==> src/rtl/mdu_seq.sv <==
// Iterative multiply/divide unit with architectural HI/LO registers.
// Ports: clk, rst (async, active high), start/op/a/b request,
//        busy/done handshake, hi/lo architectural registers.
module mdu_seq #(
    parameter int WIDTH = 32
) (
    input  logic             clk,
    input  logic             rst,
    input  logic             start,
    input  logic [2:0]       op,
    input  logic [WIDTH-1:0] a,
    input  logic [WIDTH-1:0] b,
    output logic             busy,
    output logic             done,
    output logic [WIDTH-1:0] hi,
    output logic [WIDTH-1:0] lo
);

    localparam int CW = $clog2(WIDTH);
    localparam logic [CW-1:0] LAST = CW'(WIDTH - 1);

    // op[2:1] selects the operation family
    localparam logic [1:0] K_MUL = 2'b00;
    localparam logic [1:0] K_DIV = 2'b01;
    localparam logic [1:0] K_MAC = 2'b10;

    typedef enum logic [1:0] {
        IDLE,
        CALC,
        FINISH
    } state_t;

    state_t state, state_n;

    logic [CW-1:0]      cnt;
    logic [1:0]         kind_q;
    logic [WIDTH-1:0]   a_q;
    logic [WIDTH-1:0]   mb_q;
    logic               neg_q;
    logic               rneg_q;
    logic               dz_q;
    // upper half: partial product / remainder
    // lower half: multiplier / dividend-quotient
    logic [2*WIDTH-1:0] p;

    logic busy_n, done_n;
    logic go, mt, sgn;
    logic [WIDTH-1:0] ma, mb;

    logic [WIDTH-1:0]   addend;
    logic [WIDTH:0]     msum;
    logic [2*WIDTH-1:0] mul_next;
    logic [WIDTH:0]     dt;
    logic [WIDTH:0]     ddiff;
    logic               dge;
    logic [WIDTH-1:0]   rem_next;
    logic [2*WIDTH-1:0] div_next;
    logic [2*WIDTH-1:0] prod;
    logic [WIDTH-1:0]   quo, rem;

    always_comb begin
        go  = (state == IDLE) && start && !(op[2] && op[1]);
        mt  = (state == IDLE) && start && op[2] && op[1];
        // MULT, DIV and MADD are the even codes below 6
        sgn = !op[0];
        ma  = (sgn && a[WIDTH-1]) ? -a : a;
        mb  = (sgn && b[WIDTH-1]) ? -b : b;
    end

    always_comb begin
        addend   = p[0] ? mb_q : {WIDTH{1'b0}};
        msum     = {1'b0, p[2*WIDTH-1:WIDTH]} + {1'b0, addend};
        mul_next = {msum, p[WIDTH-1:1]};

        dt       = {p[2*WIDTH-1:WIDTH], p[WIDTH-1]};
        ddiff    = dt - {1'b0, mb_q};
        dge      = (dt >= {1'b0, mb_q});
        rem_next = dge ? ddiff[WIDTH-1:0] : dt[WIDTH-1:0];
        div_next = {rem_next, p[WIDTH-2:0], dge};

        prod = neg_q ? -p : p;
        quo  = neg_q ? -p[WIDTH-1:0] : p[WIDTH-1:0];
        rem  = rneg_q ? -p[2*WIDTH-1:WIDTH]
                      : p[2*WIDTH-1:WIDTH];
    end

    always_comb begin
        state_n = state;
        unique case (state)
            IDLE:    if (go) state_n = CALC;
            CALC:    if (cnt == LAST) state_n = FINISH;
            FINISH:  state_n = IDLE;
            default: state_n = IDLE;
        endcase
        busy_n = (state_n != IDLE);
        done_n = (state == FINISH) || mt;
    end

    always_ff @(posedge clk or posedge rst) begin
        if (rst) begin
            state <= IDLE;
            busy  <= 1'b0;
            done  <= 1'b0;
        end else begin
            state <= state_n;
            busy  <= busy_n;
            done  <= done_n;
        end
    end

    always_ff @(posedge clk or posedge rst) begin
        if (rst) begin
            hi     <= '0;
            lo     <= '0;
            cnt    <= '0;
            kind_q <= '0;
            a_q    <= '0;
            mb_q   <= '0;
            neg_q  <= 1'b0;
            rneg_q <= 1'b0;
            dz_q   <= 1'b0;
            p      <= '0;
        end else begin
            unique case (state)
                IDLE: begin
                    if (go) begin
                        kind_q <= op[2:1];
                        a_q    <= a;
                        mb_q   <= mb;
                        neg_q  <= sgn && (a[WIDTH-1] ^ b[WIDTH-1]);
                        rneg_q <= sgn && a[WIDTH-1];
                        dz_q   <= (b == '0);
                        p      <= {{WIDTH{1'b0}}, ma};
                        cnt    <= '0;
                    end else if (mt) begin
                        if (op[0]) lo <= a;
                        else       hi <= a;
                    end
                end
                CALC: begin
                    cnt <= cnt + CW'(1);
                    if (kind_q == K_DIV) p <= div_next;
                    else                 p <= mul_next;
                end
                FINISH: begin
                    unique case (kind_q)
                        K_MUL: {hi, lo} <= prod;
                        K_MAC: {hi, lo} <= {hi, lo} + prod;
                        K_DIV: begin
                            // b=0 leaves the dividend in HI, not its magnitude
                            if (dz_q) begin
                                lo <= '1;
                                hi <= a_q;
                            end else begin
                                lo <= quo;
                                hi <= rem;
                            end
                        end
                        default: ;
                    endcase
                end
                default: ;
            endcase
        end
    end

endmodule

==> config.mk <==
export PLATFORM = ihp-sg13g2
export DESIGN_NAME = mdu_seq
export DESIGN_NICKNAME = d
export VERILOG_FILES = /design/src/rtl/mdu_seq.sv
export SDC_FILE = /design/constraint.sdc
export NUM_CORES = 1
export LEC_CHECK = 0
export BUFFER_PORTS_ARGS = -buffer_cell sg13g2_buf_4
export CAP_MARGIN = 20
export CORE_UTILIZATION = 55
export CTS_CLUSTER_SIZE = 8
export DETAILED_ROUTE_END_ITERATION = 8
export PLACE_DENSITY = 0.73
export SYNTH_ARGS = -nofsm -noshare
export SYNTH_HDL_FRONTEND = slang
export SYNTH_SLANG_ARGS = --single-unit
==> constraint.sdc <==
create_clock -name clk -period 10.1 [get_ports clk]
set_clock_uncertainty 0.15 [all_clocks]
set_input_delay 1.01 -clock clk [delete_from_list [all_inputs] [get_ports clk]]
set_output_delay 1.01 -clock clk [all_outputs]
set_load 0.02 [all_outputs]
==> ihp-sg13g2_excerpts/config.mk <==
# Excerpt of ihp-sg13g2/config.mk
# The design's config.mk overrides what is set with ?=.
export DONT_USE_CELLS += \
sg13g2_lgcp_1 \
sg13g2_sighold \
sg13g2_slgcp_1 \
sg13g2_dfrbp_2
export CORE_MARGIN ?= 17.5
export PLACE_DENSITY ?= 0.65
export MIN_ROUTING_LAYER    ?= Metal2
export MAX_ROUTING_LAYER    ?= Metal5
==> ihp-sg13g2_excerpts/tech.lef <==
# Excerpt of ihp-sg13g2/lef/sg13g2_tech.lef
LAYER Metal1
  TYPE ROUTING ;
  DIRECTION HORIZONTAL ;
  PITCH 0.42 ;
  WIDTH 0.16 ;
END Metal1
LAYER Metal2
  TYPE ROUTING ;
  DIRECTION VERTICAL ;
  PITCH 0.48 ;
  WIDTH 0.20 ;
END Metal2
LAYER Metal3
  TYPE ROUTING ;
  DIRECTION HORIZONTAL ;
  PITCH 0.42 ;
  WIDTH 0.20 ;
END Metal3
LAYER Metal4
  TYPE ROUTING ;
  DIRECTION VERTICAL ;
  PITCH 0.48 ;
  WIDTH 0.20 ;
END Metal4
LAYER Metal5
  TYPE ROUTING ;
  DIRECTION HORIZONTAL ;
  PITCH 0.42 ;
  WIDTH 0.20 ;
END Metal5
# Excerpt of ihp-sg13g2/lef/sg13g2_stdcell.lef
SITE CoreSite
  CLASS CORE ;
  SIZE 0.48 BY 3.78 ;
END CoreSite
==> ihp-sg13g2_excerpts/setRC.tcl <==
# Excerpt of ihp-sg13g2/setRC.tcl
# kohm/um and pF/um, for estimates until the routed wires are extracted.
set_layer_rc -layer Metal2 -resistance 2.53519E-03 -capacitance 1.69121E-04
set_layer_rc -layer Metal3 -resistance 1.54329E-03 -capacitance 1.82832E-04
set_layer_rc -layer Metal4 -resistance 6.31424E-04 -capacitance 1.66454E-04
set_layer_rc -layer Metal5 -resistance 6.84051E-04 -capacitance 8.57431E-05
set_wire_rc -signal -resistance 2.07259E-03 -capacitance 1.73072E-04
set_wire_rc -clock -resistance 2.48603E-03 -capacitance 1.44812E-04
==> ihp-sg13g2_excerpts/cells.lib <==
/* Excerpt of the cell library that the flow read, with its values unchanged. Cells: for some kinds
   of gate, the type with the most total area after synthesis of the first run. Some cells of the
   worst setup path after synthesis of the first run are included. Some of that path's arcs have
   their delay table, in full. Everything else is left out. */
/* ihp-sg13g2/lib/sg13g2_stdcell_typ_1p20V_25C.lib */
library (sg13g2_stdcell_typ_1p20V_25C) {
  delay_model : table_lookup;
  capacitive_load_unit (1,pf);
  leakage_power_unit : "1pW";
  time_unit : "1ns";
  voltage_unit : "1V";
  input_threshold_pct_fall : 50;
  input_threshold_pct_rise : 50;
  nom_temperature : 25;
  nom_voltage : 1.2;
  output_threshold_pct_fall : 50;
  output_threshold_pct_rise : 50;
  slew_lower_threshold_pct_fall : 20;
  slew_lower_threshold_pct_rise : 20;
  slew_upper_threshold_pct_fall : 80;
  slew_upper_threshold_pct_rise : 80;
  operating_conditions (sg13g2_stdcell_typ_1p20V_25C) {
    process : 1;
    temperature : 25;
    voltage : 1.2;
  }
  lu_table_template (TIMING_DELAY_7x7ds1) {
    variable_1 : input_net_transition;
    variable_2 : total_output_net_capacitance;
  }
  cell (sg13g2_and4_1) {
    area : 14.5152;
    pin (X) {
      direction : "output";
      function : "(A*B*C*D)";
      max_capacitance : 0.3;
      timing () {
        related_pin : "B";
        timing_sense : positive_unate;
        timing_type : combinational;
        cell_fall (TIMING_DELAY_7x7ds1) {
          index_1 ("0.0186, 0.0966, 0.174, 0.3294, 0.6408, 1.263, 2.5074");
          index_2 ("0.001, 0.0234, 0.039, 0.0648, 0.108, 0.18, 0.3");
          values ( \
            "0.069027, 0.126704, 0.161655, 0.21889, 0.314599, 0.473541, 0.738497", \
            "0.106531, 0.165229, 0.200373, 0.257705, 0.353365, 0.512293, 0.777106", \
            "0.131452, 0.191854, 0.227064, 0.284519, 0.380124, 0.539298, 0.804158", \
            "0.167432, 0.231837, 0.267211, 0.324783, 0.420678, 0.579639, 0.844704", \
            "0.215501, 0.287487, 0.323903, 0.380821, 0.476645, 0.635543, 0.900492", \
            "0.274934, 0.359727, 0.397831, 0.455039, 0.551265, 0.709485, 0.974221", \
            "0.340357, 0.445713, 0.487522, 0.548319, 0.644209, 0.803527, 1.06868" \
          );
        }
      }
    }
    pin (A) {
      direction : "input";
      capacitance : 0.00236977;
      rise_capacitance : 0.0023564;
      fall_capacitance : 0.00238314;
    }
    pin (B) {
      direction : "input";
      capacitance : 0.00249579;
      rise_capacitance : 0.00253026;
      fall_capacitance : 0.00246131;
    }
    pin (C) {
      direction : "input";
      capacitance : 0.00249119;
      rise_capacitance : 0.00253497;
      fall_capacitance : 0.00244741;
    }
    pin (D) {
      direction : "input";
      capacitance : 0.00249915;
      rise_capacitance : 0.00255237;
      fall_capacitance : 0.00244592;
    }
  }
  cell (sg13g2_dfrbpq_1) {
    area : 48.9888;
    cell_leakage_power : 510.516;
    pin (Q) {
      direction : "output";
      function : "IQ";
      max_capacitance : 0.3;
    }
    pin (CLK) {
      direction : "input";
      capacitance : 0.00276968;
      rise_capacitance : 0.00296935;
      fall_capacitance : 0.00253673;
    }
    pin (D) {
      direction : "input";
      capacitance : 0.00141962;
      rise_capacitance : 0.00140953;
      fall_capacitance : 0.00142972;
    }
    pin (RESET_B) {
      direction : "input";
      capacitance : 0.00508666;
      rise_capacitance : 0.00509659;
      fall_capacitance : 0.00507838;
    }
    ff (IQ,IQN) {
      clear : "RESET_B'";
      clocked_on : "CLK";
      next_state : "D";
    }
  }
  cell (sg13g2_nand2_1) {
    area : 7.2576;
    cell_leakage_power : 81.2456;
    pin (Y) {
      direction : "output";
      function : "!(A*B)";
      max_capacitance : 0.3;
    }
    pin (A) {
      direction : "input";
      capacitance : 0.00288593;
      rise_capacitance : 0.00292764;
      fall_capacitance : 0.00284422;
    }
    pin (B) {
      direction : "input";
      capacitance : 0.00297812;
      rise_capacitance : 0.00309603;
      fall_capacitance : 0.0028602;
    }
  }
  cell (sg13g2_o21ai_1) {
    area : 9.072;
    cell_leakage_power : 126.64;
    pin (Y) {
      direction : "output";
      function : "!((A1+A2)*B1)";
      max_capacitance : 0.3;
    }
    pin (A1) {
      direction : "input";
      capacitance : 0.00337155;
      rise_capacitance : 0.00346418;
      fall_capacitance : 0.00327892;
    }
    pin (A2) {
      direction : "input";
      capacitance : 0.0033406;
      rise_capacitance : 0.00352754;
      fall_capacitance : 0.00315366;
    }
    pin (B1) {
      direction : "input";
      capacitance : 0.00320963;
      rise_capacitance : 0.00329962;
      fall_capacitance : 0.00311964;
    }
  }
  cell (sg13g2_or4_1) {
    area : 14.5152;
    pin (X) {
      direction : "output";
      function : "(A+B+C+D)";
      max_capacitance : 0.3;
      timing () {
        related_pin : "B";
        timing_sense : positive_unate;
        timing_type : combinational;
        cell_fall (TIMING_DELAY_7x7ds1) {
          index_1 ("0.0186, 0.0966, 0.174, 0.3294, 0.6408, 1.263, 2.5074");
          index_2 ("0.001, 0.0234, 0.039, 0.0648, 0.108, 0.18, 0.3");
          values ( \
            "0.181325, 0.268258, 0.309495, 0.371542, 0.469797, 0.630878, 0.897487", \
            "0.207851, 0.294941, 0.336359, 0.39829, 0.496781, 0.65741, 0.924235", \
            "0.227657, 0.315357, 0.35701, 0.419156, 0.517663, 0.678368, 0.945088", \
            "0.258387, 0.349032, 0.391333, 0.45422, 0.553224, 0.714335, 0.981001", \
            "0.302247, 0.398725, 0.442148, 0.507058, 0.606433, 0.768389, 1.03559", \
            "0.357029, 0.466293, 0.512459, 0.57855, 0.680087, 0.842298, 1.10993", \
            "0.432133, 0.563084, 0.615348, 0.686853, 0.790873, 0.955316, 1.22272" \
          );
        }
      }
    }
    pin (A) {
      direction : "input";
      capacitance : 0.00258785;
      rise_capacitance : 0.00260102;
      fall_capacitance : 0.00257468;
    }
    pin (B) {
      direction : "input";
      capacitance : 0.00249715;
      rise_capacitance : 0.00253225;
      fall_capacitance : 0.00246206;
    }
    pin (C) {
      direction : "input";
      capacitance : 0.00246439;
      rise_capacitance : 0.00251537;
      fall_capacitance : 0.00241342;
    }
    pin (D) {
      direction : "input";
      capacitance : 0.00238229;
      rise_capacitance : 0.00248657;
      fall_capacitance : 0.00227801;
    }
  }
  cell (sg13g2_xnor2_1) {
    area : 14.5152;
    cell_leakage_power : 194.767;
    pin (Y) {
      direction : "output";
      function : "!(A^B)";
      max_capacitance : 0.3;
    }
    pin (A) {
      direction : "input";
      capacitance : 0.00562179;
      rise_capacitance : 0.00565498;
      fall_capacitance : 0.0055886;
    }
    pin (B) {
      direction : "input";
      capacitance : 0.00508831;
      rise_capacitance : 0.00510961;
      fall_capacitance : 0.00506701;
    }
  }
}
# After elaboration in Yosys (flattened, before gate mapping)
# Cells that the tools add are included.
[totals]
regBits = 206
word_cells = 83
in_bits = 70
output_inout_bits = 66
[op_classes]
magnitude_cmp = 1
eq_ne = 11
reduce_logical = 21
bitwise = 1
addsub = 9
n_mux = 27
[op_table]
columns = ["operator", "count"]
rows = [
  ["32-bit 2-to-1 mux", 14],
  ["64-bit 2-to-1 mux", 3],
  ["32-bit one-hot mux with 3 select lines", 2],
  ["32-bit negation", 4],
  ["32-bit one-hot mux with 2 select lines", 2],
  ["64-bit one-hot mux with 2 select lines", 1],
  ["64-bit adder", 1],
  ["64-bit negation", 1],
  ["32-bit by 32-bit adder with 33-bit output", 1],
  ["33-bit by 32-bit greater-or-equal comparator with 1-bit output", 1],
  ["32-bit zero test", 1],
  ["32-bit subtractor", 1],
  ["2-bit != test, second input constant", 5],
  ["5-bit one-hot mux with 2 select lines", 1],
  ["5-bit AND reduction", 2],
  ["1-bit logical AND", 8],
  ["2-bit nonzero test", 3],
  ["5-bit by 1-bit adder with 5-bit output, second input constant", 1],
  ["5-bit equality test, second input constant", 1],
  ["5-bit 2-to-1 mux", 1],
  ["2-bit by 1-bit equality test with 1-bit output, second input constant", 2],
  ["2-bit equality test, second input constant", 2],
  ["2-bit zero test", 2],
  ["2-bit 2-to-1 mux", 2],
  ["6 further kinds", 8],
]

# Depth between registers and ports, before layout
# Gate-level depths: netlist of the first run.
[logic_depth]
word_depth = 7
ltp_mapped = 34
depth_no_buf = 25

# Worst setup path before layout of the first run
# Ideal clock, no wire load.
[synth_path]
path_kind = "flip-flop to flip-flop"
start = "reg p[1]"
end = "reg hi[31]"
slack_ps = 6104
arrival_time_ps = 3711
path_stages_with_launch = 30
setup_time_ps = 134
required_time_ps = 9816
cell_sequence = "dfrbpq_1 > buf_4 > or4_1 > buf_4 > nor3_2 > mux2_1 > mux2_1 > a221oi_1 > nand4_1 > a21oi_2 > o21ai_1 > a221oi_1 > o21ai_1 > and2_1 > buf_8 > a221oi_1 > buf_4 > a22oi_1 > a21oi_2 > o21ai_1 > a21o_2 > a221oi_1 > nor3_2 > o21ai_1 > a21oi_2 > o21ai_1 > a21oi_2 > xnor2_1 > and4_1 > nor4_2"
[synth_via]
elab_chain_cells = 5
[synth_rtl]
columns = ["item", "line", "rtl"]
rows = [
  ["from (decl)", "44", "logic [2*WIDTH-1:0] p;"],
  ["from (signal assigned)", "133", "p <= {{WIDTH{1'b0}}, ma};"],
  ["from (signal assigned)", "142", "if (kind_q == K_DIV) p <= div_next;"],
  ["from (signal assigned)", "143", "else p <= mul_next;"],
  ["64-bit negation", "81", "prod = neg_q ? -p : p;"],
  ["64-bit 2-to-1 mux (*)", "81", ""],
  ["64-bit adder", "148", "K_MAC: {hi, lo} <= {hi, lo} + prod;"],
  ["32-bit one-hot mux with 3 select lines (*)", "146", "unique case (kind_q)"],
  ["32-bit one-hot mux with 2 select lines (*)", "124", "unique case (state)"],
  ["to (signal assigned)", "147", "K_MUL: {hi, lo} <= prod;"],
  ["to (signal assigned)", "148", ""],
  ["to (signal assigned)", "153", "hi <= a_q;"],
  ["to (decl)", "15", "output logic [WIDTH-1:0] hi,"],
]
# Mark *: on every way between the ends. The rest lies on a longest branch, timed or not.
# A chain may end at the register's enable or synchronous reset.

# Worst setup path in the final report of the first run
[layout_path]
start = "reg p[0]"
end = "reg hi[31]"
# The elaborated chain is that of the path after synthesis.

# Cells and area after synthesis of the first run, for the excerpt's cell types
[synth_cell_usage]
columns = ["lib_cell", "count", "total_area_um2"]
rows = [
  ["dfrbpq_1", 206, 10091.7],
  ["xnor2_1", 304, 4412.6],
  ["o21ai_1", 422, 3828.4],
  ["nand2_1", 421, 3055.4],
  ["or4_1", 9, 130.6],
  ["and4_1", 7, 101.6],
  ["other types (30)", 1963, 18624.4],
  ["all cells", 3332, 40244.8],
]

# Cell delays on the worst setup path before layout of the first run
# Ideal clock, no wire load.
[synth_launch]
path_kind = "flip-flop to flip-flop"
launch_clk_at_ns = 0.0000
[synth_path_arcs]
columns = ["lib_cell", "pins", "edge_in_out", "in_slew_ns", "output_load_pF", "arc_delay_ns"]
rows = [
  ["dfrbpq_1", "CLK to Q", "rise to fall", 0.0000, 0.0066, 0.1589],
  ["buf_4", "A to X", "fall to fall", 0.0304, 0.0330, 0.0904],
  ["or4_1", "B to X", "fall to fall", 0.0400, 0.0036, 0.1985],
  ["buf_4", "A to X", "fall to fall", 0.0438, 0.0236, 0.0903],
  ["nor3_2", "B to Y", "fall to rise", 0.0336, 0.0139, 0.1274],
  ["mux2_1", "S to X", "rise to fall", 0.1269, 0.0028, 0.1858],
  ["mux2_1", "A1 to X", "fall to fall", 0.0353, 0.0059, 0.1202],
  ["a221oi_1", "B2 to Y", "fall to rise", 0.0440, 0.0031, 0.1357],
  ["nand4_1", "D to Y", "rise to fall", 0.1103, 0.0118, 0.1998],
  ["a21oi_2", "A2 to Y", "fall to rise", 0.1665, 0.0149, 0.1388],
  ["o21ai_1", "A1 to Y", "rise to fall", 0.0995, 0.0058, 0.0962],
  ["a221oi_1", "A2 to Y", "fall to rise", 0.0612, 0.0069, 0.1882],
  ["[... 6 more ...]", "--", "--", "--", "--", "--"],
  ["a21oi_2", "A2 to Y", "fall to rise", 0.0807, 0.0100, 0.1004],
  ["o21ai_1", "A2 to Y", "rise to fall", 0.0857, 0.0088, 0.0957],
  ["a21o_2", "A1 to X", "fall to fall", 0.0832, 0.0089, 0.1548],
  ["a221oi_1", "A2 to Y", "fall to rise", 0.0396, 0.0057, 0.1687],
  ["nor3_2", "A to Y", "rise to fall", 0.1412, 0.0170, 0.0957],
  ["o21ai_1", "B1 to Y", "fall to rise", 0.0643, 0.0083, 0.0692],
  ["a21oi_2", "A1 to Y", "rise to fall", 0.1215, 0.0083, 0.0880],
  ["o21ai_1", "A2 to Y", "fall to rise", 0.0605, 0.0087, 0.1298],
  ["a21oi_2", "A2 to Y", "rise to fall", 0.1255, 0.0051, 0.0853],
  ["xnor2_1", "B to Y", "fall to fall", 0.0550, 0.0084, 0.1176],
  ["and4_1", "B to X", "fall to fall", 0.0774, 0.0057, 0.1097],
  ["nor4_2", "B to Y", "fall to rise", 0.0324, 0.0014, 0.1133],
]
[synth_capture]
arrival_time_ns = 3.7113
required_time_ns = 9.8156
slack_ns = 6.1043

==> results.sh, run 1 <==
export IMPL_outcome="completed"
export IMPL_grt_overflow=0
export IMPL_ys_ff_latch=206
export IMPL_io_pins=136
export IMPL_holdBufCountCts=0
export IMPL_multi_input_area_sq_um=26100
export IMPL_synth_compound_area_share_pct=21.1
export IMPL_rsz0062_at_grt="false"
export IMPL_fin_crit_sh_pct=55.4
export IMPL_clock_sinks=206
export IMPL_path_max_fanout=8
export IMPL_clockRootBuffer="buf_8"
export IMPL_reg2reg_from="p[0]"
export IMPL_synth_main_ff_cell="dfrbpq_1"
export IMPL_grt_pass1_vias=21453
export IMPL_crit_path_end_kind="flip-flop"
export IMPL_maxCapViolations=0
export IMPL_drive_gt1_share_pct=5.77
export IMPL_worstPathRequired_ns=10.15
export IMPL_grt_total_usage_pct=13.1
export IMPL_critPathCapture="hi[31]"
export IMPL_diodes=0
export IMPL_setup_tns_ns=0
export IMPL_dieArea_sq_um=93300
export IMPL_p_per_area_nw_per_um2=160
export IMPL_yosysWarnings=1
export IMPL_fin_cells=3381
export IMPL_yosys_area_share_simple_pct=26.2
export IMPL_numCtsBuffers=31
export IMPL_synth_top_area_share_pct=25.1
export IMPL_wl_per_cell_um=28.4
export IMPL_netlist_instances=3332
export IMPL_start_util_pct=55.5
export IMPL_htree_levels=2
export IMPL_p_leak_nw=2090
export IMPL_final_cell_mix="o21ai_1 (422), nand2_1 (421), xnor2_1 (304)"
export IMPL_final_cell_area_sq_um=42300
export IMPL_fp_coreArea_sq_um=72500
export IMPL_synth_nets=3402
export IMPL_netlist_top_cell_by_area="dfrbpq_1"
export IMPL_ir_drop_uv=15700
export IMPL_crit_path_start="p[0]"
export IMPL_drtAntennaViolNets=0
export IMPL_synthTopCellsByArea="dfrbpq_1 (25%), xnor2_1 (11%), o21ai_1 (9.5%), nand2_1 (7.6%), a21oi_1 (6.2%)"
export IMPL_die_height_um=306
export IMPL_yosysSeqAreaShare_pct=25.1
export IMPL_hpwl_um=79400
export IMPL_io_buffers=135
export IMPL_startpoint_type="flip-flop"
export IMPL_synth_cell_types=36
export IMPL_num_rows=71
export IMPL_hold_viol_final=0
export IMPL_cts_clk_slew_worst_paths_ns=0.03
export IMPL_maxSlewHeadroom_pct=72.5
export IMPL_cts_setup_buffers=0
export IMPL_grt_pass1_wl_um=147000
export IMPL_r2r_end="hi[31]"
export IMPL_synthMuxAreaShare_pct=2.89
export IMPL_placed_cells=3347
export IMPL_ctsResizeCount=0
export IMPL_viasPerCell=6.79
export IMPL_synth_avg_cell_area_sq_um=12.1
export IMPL_synth_xor_area_share_pct=14.5
export IMPL_area_delta_synth_final_pct=5.20
export IMPL_worst_slew_pin_slew_ns=0.690
export IMPL_reg2reg_slack_ns=4.50
export IMPL_critPathMostFrequentCell="o21ai_1"
export IMPL_drt_first_pass_iters=7
export IMPL_setup_viol=0
export IMPL_fillers=4146
export IMPL_cts_tree="done"
export IMPL_cp_slowest_stage_delay_ns=0.60
export IMPL_first_iter_violations=1774
export IMPL_ctsLongestPathBuffers=3
export IMPL_n_tap_cell=0
export IMPL_mostFrequentLayoutCell="o21ai_1"
export IMPL_finalPower_mw=6.79
export IMPL_fmax_mhz=179
export IMPL_arrival_ns=5.65
export IMPL_drc=0
export IMPL_clk_latency_ns=0.34
export IMPL_grt_max_degree=9
export IMPL_vias=22968
export IMPL_finalWirelength_um=95900
export IMPL_reg2reg_depth=26
export IMPL_gp_congestion=0.562
export IMPL_post_route_min_period_ns=5.60
export IMPL_utilization_pct=58.4
export IMPL_place_area_sq_um=40900
export IMPL_drv_fanout=0
export IMPL_hold_path_class="flip-flop to flip-flop"
export IMPL_regArea_sq_um=10100
export IMPL_critPathKind="flip-flop to flip-flop"
export IMPL_synth_comb_area_leader="simple AND/OR/NAND/NOR gates"
export IMPL_syn_area_sq_um=40200
export IMPL_die_w_um=306
export IMPL_nets=3450
export IMPL_grt_antenna_before_repair=0
export IMPL_drv_slew=0
export IMPL_critPathSlowestCell="nor4_1"
==> cell families (layout without fill, tap and decap cells) <==
logic type / after synthesis / count (layout)
AND/OR/NAND/NOR: 1252 / 1252
AO/OA/AOI/OAI: 867 / 867
multiplexers: 64 / 64
flip-flops: 206 / 206
buffers and inverters: 540 / 589
XOR/XNOR: 403 / 403
==> how the worst min path moves through the flow <==
stage / start / endpoint / slack (ns) / cells after the start
after floorplan: a_q[31] / a_q[31] / 0.11 / 2
after global placement: a_q[31] / a_q[31] / 0.12 / 2
after detailed placement: a_q[31] / a_q[31] / 0.14 / 2
after CTS: a_q[31] / a_q[31] / 0.15 / 2
after global routing: a_q[31] / a_q[31] / 0.17 / 2
final: a_q[31] / a_q[31] / 0.15 / 2
==> metrics by stage <==
step / setup WS (ns) / hold slack, ns
3_5_place_dp: 4.63 / 0.136
4_1_cts: 4.62 / 0.145
2_1_floorplan: 5.24 / 0.110
3_3_place_gp: 4.91 / 0.123
5_1_grt: 4.05 / 0.166
6_report: 4.50 / 0.147
==> routing by layer <==
metal	vias to the layer above	GRT usage (%)	wire (um)
Metal5	-	0	97
Metal4	21	0.997	7570
Metal3	1134	20.3	41200
Metal2	10472	32.4	47000
Metal1	11341	-	-
==> layout make-up <==
| class | instances | share of cell area (%) |
|---|---|---|
| Clock buffer | 33 | 3.28 |
| Timing Repair Buffer | 430 | 9.68 |
| Multi-Input combinational cell | 2586 | 61.6 |
| Sequential cell | 206 | 23.8 |
| Inverter | 125 | 1.61 |
| Clock inverter | 1 | 0.0171 |
==> synthesized netlist by cell type, drive strengths merged (17+ instances only) <==
library cell,number
o21ai,422
nand2,421
buf,415
xnor2,304
nor2,297
a21oi,283
dfrbpq,206
inv,125
xor2,99
nor3,98
nand3,87
and2,66
nand2b,66
mux2,64
a22oi,60
a221oi,55
nor2b,51
a21o,47
or2,38
nand4,35
or3,23
nor4,22
and3,17
==> state kept, by name, indices dropped and copies added, names as in the netlist <==
signal	cells
kind_q	2
state	2
rneg_q	1
p	64
done	1
cnt	5
mb_q	32
neg_q	1
hi	32
dz_q	1
a_q	32
busy	1
lo	32
==> power by group <==
| part | internal [mW] | switching (mW) |
|---|---|---|
| combinational | 1.67 | 2.43 |
| clock | 0.437 | 0.259 |
| sequential | 1.64 | 0.355 |
==> worst max-delay path, delay by kind of cell (launching register included) <==
kind                      cells  cell delay (ns)
DFF                           1             0.24
AOI/OAI and AO/OA            13             1.73
xor gates and xnor gates      2             0.44
buffers and inverters         1             0.27
and+or+nand+nor              10             2.63
Power figures use the tool's default switching activity.
==> inputs of run 2 (changes only) <==
clock period = 5.58 ns   (was 10.1 ns; I/O delays follow)
==> results.sh, run 2 (synthesis gave the netlist of run 1 again) <==
export IMPL_outcome="completed"
export IMPL_vias=22973
export IMPL_fp_coreArea_sq_um=72500
export IMPL_fin_cells=3384
export IMPL_startpoint_type="flip-flop"
export IMPL_diodes=0
export IMPL_p_per_area_nw_per_um2=289
export IMPL_final_cell_mix="o21ai_1 (422), nand2_1 (421), xnor2_1 (304)"
export IMPL_grt_overflow=0
export IMPL_fmax_mhz=195
export IMPL_holdBufCountCts=0
export IMPL_first_iter_violations=1943
export IMPL_die_height_um=306
export IMPL_ctsLongestPathBuffers=3
export IMPL_area_delta_synth_final_pct=5.30
export IMPL_mostFrequentLayoutCell="o21ai_1"
export IMPL_hpwl_um=78800
export IMPL_clockRootBuffer="buf_8"
export IMPL_clk_latency_ns=0.33
export IMPL_drtAntennaViolNets=0
export IMPL_grt_antenna_before_repair=0
export IMPL_io_buffers=135
export IMPL_setup_ws_ns=0.443
export IMPL_num_rows=71
export IMPL_drt_first_pass_iters=5
export IMPL_grt_max_degree=9
export IMPL_post_route_min_period_ns=5.14
export IMPL_critPathKind="flip-flop to flip-flop"
export IMPL_htree_levels=2
export IMPL_drv_fanout=0
export IMPL_worstPathRequired_ns=5.62
export IMPL_drc=0
export IMPL_path_max_fanout=8
export IMPL_crit_path_end_kind="flip-flop"
export IMPL_largest_reg_flops=64
export IMPL_ir_drop_uv=18300
export IMPL_setup_tns_ns=0
export IMPL_die_w_um=306
export IMPL_arrival_ns=5.18
export IMPL_worst_slew_pin_slew_ns=0.542
export IMPL_cts_clk_slew_worst_paths_ns=0.03
export IMPL_io_pins=136
export IMPL_hold_viol_final=0
export IMPL_numCtsBuffers=31
export IMPL_gp_congestion=0.558
export IMPL_rsz0062_at_grt="false"
export IMPL_min_from="a_q[31]"
export IMPL_wl_per_cell_um=28.5
export IMPL_reg2reg_from="p[4]"
export IMPL_nets=3453
export IMPL_grt_pass1_wl_um=148000
export IMPL_hold_path_class="flip-flop to flip-flop"
export IMPL_crit_path_start="p[4]"
export IMPL_crit_buf_inv=2
export IMPL_dieArea_sq_um=93300
export IMPL_fillers=4100
export IMPL_start_util_pct=55.5
export IMPL_viasPerCell=6.79
export IMPL_maxCapViolations=0
export IMPL_drive_gt1_share_pct=5.85
export IMPL_cts_tree="done"
export IMPL_setup_viol=0
export IMPL_critPathMostFrequentCell="o21ai_1"
export IMPL_critical_path_top_delay_family="compound AO/OA/AOI/OAI gates"
export IMPL_critPathSlowestCell="nand4_1"
export IMPL_grt_pass1_vias=21391
export IMPL_clock_sinks=206
export IMPL_grt_total_usage_pct=13.1
export IMPL_placed_cells=3347
export IMPL_dp_slack_ns=0.362
export IMPL_cp_slowest_stage_delay_ns=0.39
export IMPL_n_tap_cell=0
export IMPL_drv_slew=0
export IMPL_p_leak_nw=2090
export IMPL_finalWirelength_um=96400
export IMPL_regMostFlops="p"
export IMPL_maxSlewHeadroom_pct=78.4
export IMPL_fin_crit_sh_pct=92.1
-- run 2: changes by cell type in the layout (fill, tap and decap cells not counted) --
cell	before	now
nor3_1	93	91
buf_1	295	297
nor3_2	5	7
buf_2	0	1
-- run 2: path summary, 6_finish.rpt --
check                           end  slack (ns)  cells past startpoint
min in group asynchronous  mb_q[31]        0.60                      3
setup / recovery             hi[31]        0.44                     26
setup reg to reg             hi[31]        0.44                     26
hold reg to reg             a_q[31]        0.15                      2
hold / removal              a_q[31]        0.15                      2
max in group asynchronous     p[36]        3.63                      7
-- run 2: area by class of cell --
| cell class | instances | area [sq um] | share of cell area [%] |
|---|---|---|---|
| Inverter | 125 | 680 | 1.61 |
| Multi-Input combinational cell | 2586 | 26100 | 61.6 |
| Timing Repair Buffer | 433 | 4120 | 9.73 |
| Clock inverter | 1 | 7.26 | 0.0171 |
| Sequential cell | 206 | 10100 | 23.8 |
| Clock buffer | 33 | 1390 | 3.28 |
-- run 2: where the power goes --
group	switching [mW]	internal (mW)
Combinational	4.37	3.01
Clock	0.469	0.791
Sequential	0.651	2.97
Total	5.49	6.77
-- run 2: worst reg2reg max path: stages (launching register included) --
cell	delay, ns
dfrbpq_1	0.24
nor4_2	0.32
nand4_1	0.39
buf_1	0.22
o21ai_1	0.24
a22oi_1	0.11
inv_1	0.05
a221oi_1	0.09
o21ai_1	0.27
o21ai_1	0.13
a221oi_1	0.21
o21ai_1	0.21
and2_1	0.16
a221oi_1	0.39
a22oi_1	0.22
a21oi_2	0.13
o21ai_1	0.15
a21o_2	0.19
a221oi_1	0.20
nor3_2	0.12
o21ai_1	0.08
a21oi_2	0.10
o21ai_1	0.15
a21oi_2	0.09
xnor2_1	0.13
and4_1	0.13
nor4_2	0.13
-- run 2: layer usage --
layer / vias up / global-route usage, % / wire length [um]
Metal2: 10478 / 32.3 / 46300
Metal4: 16 / 1.06 / 7940
Metal5: - / 0 / 78
Metal1: 11349 / - / -
Metal3: 1130 / 20.4 / 42100
-- run 2: repair_timing --
action / 4_1_cts / 5_1_grt
endpoints found under the setup margin: 0 / 12
resized for setup: 0 / 2
setup buffers: 0 / 3
-- run 2: metrics by stage --
step | power (mW) | cell area (sq um) | util, % | hold WS (ns)
final | 12.3 | 42400 | 58.4 | 0.153
after detailed placement | 10.8 | 40900 | 56.5 | 0.143
after CTS | 12.1 | 42300 | 58.4 | 0.151
after global routing | 13.1 | 42400 | 58.4 | 0.168
after global placement | 10.6 | 40900 | 56.5 | 0.121
after floorplan | 9.36 | 40200 | - | 0.110
==> inputs of run 3 (changes only) <==
--- a/config.mk
+++ b/config.mk
@@ -8,8 +8,9 @@
 export BUFFER_PORTS_ARGS = -buffer_cell sg13g2_buf_4
 export CAP_MARGIN = 20
+export CORE_ASPECT_RATIO = 1.1
 export CORE_UTILIZATION = 55
 export CTS_CLUSTER_SIZE = 8
 export DETAILED_ROUTE_END_ITERATION = 8
-export PLACE_DENSITY = 0.73
+export PLACE_DENSITY = 0.76
 export SYNTH_ARGS = -nofsm -noshare
 export SYNTH_HDL_FRONTEND = slang
==> constraint.sdc (replaced) <==
create_clock -name clk -period 4.4 [get_ports clk]
set_clock_uncertainty 0.15 [all_clocks]
set_input_delay 0 -clock clk [delete_from_list [all_inputs] [get_ports clk]]
set_output_delay 0 -clock clk [all_outputs]
set_load 0.02 [all_outputs]
==> results.sh, run 3 (synthesis gave the netlist of run 1 again) <==
export IMPL_path_max_fanout=7
export IMPL_die_height_um=319
export IMPL_finalWirelength_um=98500
export IMPL_nets=3757
export IMPL_worst_slew_pin_slew_ns=0.534
export IMPL_numCtsBuffers=31
export IMPL_arrival_ns=4.33
export IMPL_post_route_min_period_ns=4.34
export IMPL_htree_levels=2
export IMPL_finalPower_mw=16.6
export IMPL_startpoint_type="flip-flop"
export IMPL_drv_slew=0
export IMPL_n_tap_cell=0
export IMPL_outcome="completed"
export IMPL_cts_tree="done"
export IMPL_die_w_um=293
export IMPL_p_per_area_nw_per_um2=362
export IMPL_critical_path_top_delay_family="compound AO/OA/AOI/OAI gates"
export IMPL_clock_sinks=206
export IMPL_crit_path_end_kind="flip-flop"
export IMPL_io_pins=136
export IMPL_utilization_pct=63.8
export IMPL_vias=24481
export IMPL_hpwl_um=77300
export IMPL_fmax_mhz=230
export IMPL_regArea_sq_um=10100
export IMPL_cts_clk_slew_worst_paths_ns=0.03
export IMPL_grt_total_usage_pct=13.1
export IMPL_cp_slowest_stage_delay_ns=0.22
export IMPL_grt_pass1_wl_um=149000
export IMPL_clk_latency_ns=0.26
export IMPL_final_cell_mix="buf_1 (466), o21ai_1 (422), nand2_1 (421)"
export IMPL_io_buffers=135
export IMPL_final_cell_area_sq_um=45900
export IMPL_dieArea_sq_um=93400
export IMPL_p_leak_nw=1910
export IMPL_diodes=0
export IMPL_mostFrequentLayoutCell="buf_1"
export IMPL_grt_pass1_vias=22035
export IMPL_area_delta_synth_final_pct=14.2
export IMPL_hold_viol_final=0
export IMPL_fillers=3776
export IMPL_drive_gt1_share_pct=7.97
export IMPL_drt_first_pass_iters=5
export IMPL_worstPathRequired_ns=4.39
export IMPL_ir_drop_uv=14700
export IMPL_multi_input_area_sq_um=26300
export IMPL_grt_antenna_before_repair=0
export IMPL_fp_coreArea_sq_um=72000
export IMPL_drc=0
export IMPL_critPathKind="flip-flop to flip-flop"
export IMPL_largest_reg_flops=64
export IMPL_start_util_pct=55.9
export IMPL_setup_viol=0
export IMPL_hold_path_class="flip-flop to flip-flop"
export IMPL_regMostFlops="p"
export IMPL_rsz0062_at_grt="true"
export IMPL_crit_buf_inv=3
export IMPL_maxSlewHeadroom_pct=78.7
export IMPL_ctsLongestPathBuffers=3
export IMPL_gp_congestion=0.530
export IMPL_fin_crit_sh_pct=98.7
export IMPL_wl_per_cell_um=26.7
export IMPL_first_iter_violations=1981
export IMPL_critPathMostFrequentCell="a22oi_1"
export IMPL_viasPerCell=6.64
export IMPL_critPathSlowestCell="or4_1"
export IMPL_grt_overflow=0
export IMPL_drv_fanout=0
export IMPL_num_rows=74
export IMPL_place_area_sq_um=41500
export IMPL_clockRootBuffer="buf_16"
export IMPL_grt_max_degree=9
export IMPL_maxCapViolations=0
export IMPL_drtAntennaViolNets=0
==> run 3: cell count changes in the layout (fill, tap and decap cells not counted), sizes merged <==
| cell | before | now |
|---|---|---|
| buf | 466 | 676 |
| dlygate4sd3 | 0 | 94 |
==> run 3: worst register-to-register path, delay by kind of cell (launching register included) <==
family	cells	stage delay [ns]
mux	1	0.19
xor+xnor	1	0.12
flops	1	0.21
buf+inv	3	0.38
compound gates	14	1.88
simple gates	9	1.29
==> run 3: through the flow <==
stage	std cells	setup TNS, ns	hold WS, ns	worst slack (ns)
final	3688	0	0.140	0.0570
after CTS	3565	0	0.138	0.0221
after global placement	3409	-0.0836	0.0616	-0.0501
after detailed placement	3409	-1.32	0.0623	-0.266
after global routing	3688	-2.21	0.151	-0.257
after floorplan	3332	0	-0.0233	0.404
==> run 3: path summary, 6_finish.rpt <==
| path | startpoint | end | slack [ns] | cells past startpoint |
|---|---|---|---|---|
| worst max-delay path | mb_q[1] | p[62] | 0.06 | 28 |
| worst min-delay path | a_q[31] | a_q[31] | 0.14 | 2 |
| worst max register to register | mb_q[1] | p[62] | 0.06 | 28 |
| worst min register to register | a_q[31] | a_q[31] | 0.14 | 2 |
| max in group asynchronous | rst | p[4] | 2.43 | 8 |
| min in group asynchronous | rst | mb_q[27] | 0.35 | 3 |
==> run 3: final cells by class <==
cell class | instances | share of cell area, %
Multi-Input combinational cell | 2586 | 57.3
Sequential cell | 206 | 22.0
Timing Repair Buffer | 737 | 15.9
Clock buffer | 33 | 3.26
Inverter | 125 | 1.48
Clock inverter | 1 | 0.0158
==> run 3: where the power goes <==
part,internal [mW],switching (mW)
Combinational,4.41,5.92
Sequential,3.79,0.810
Clock,1.09,0.595
==> run 3: routing by layer <==
layer,vias up,GRT usage (%),routed length (um)
Metal1,11954,-,-
Metal2,11127,33.1,47900
Metal3,1378,19.9,41100
Metal4,22,0.818,9200
Metal5,-,0,192
==> run 3: repair_timing <==
item,in CTS,in global routing
setup buffers,28,125
hold buffers,94,0
pin swaps,16,103
resized for setup,3,77
endpoints found under the hold margin,162,0
setup endpoints to repair,16,55
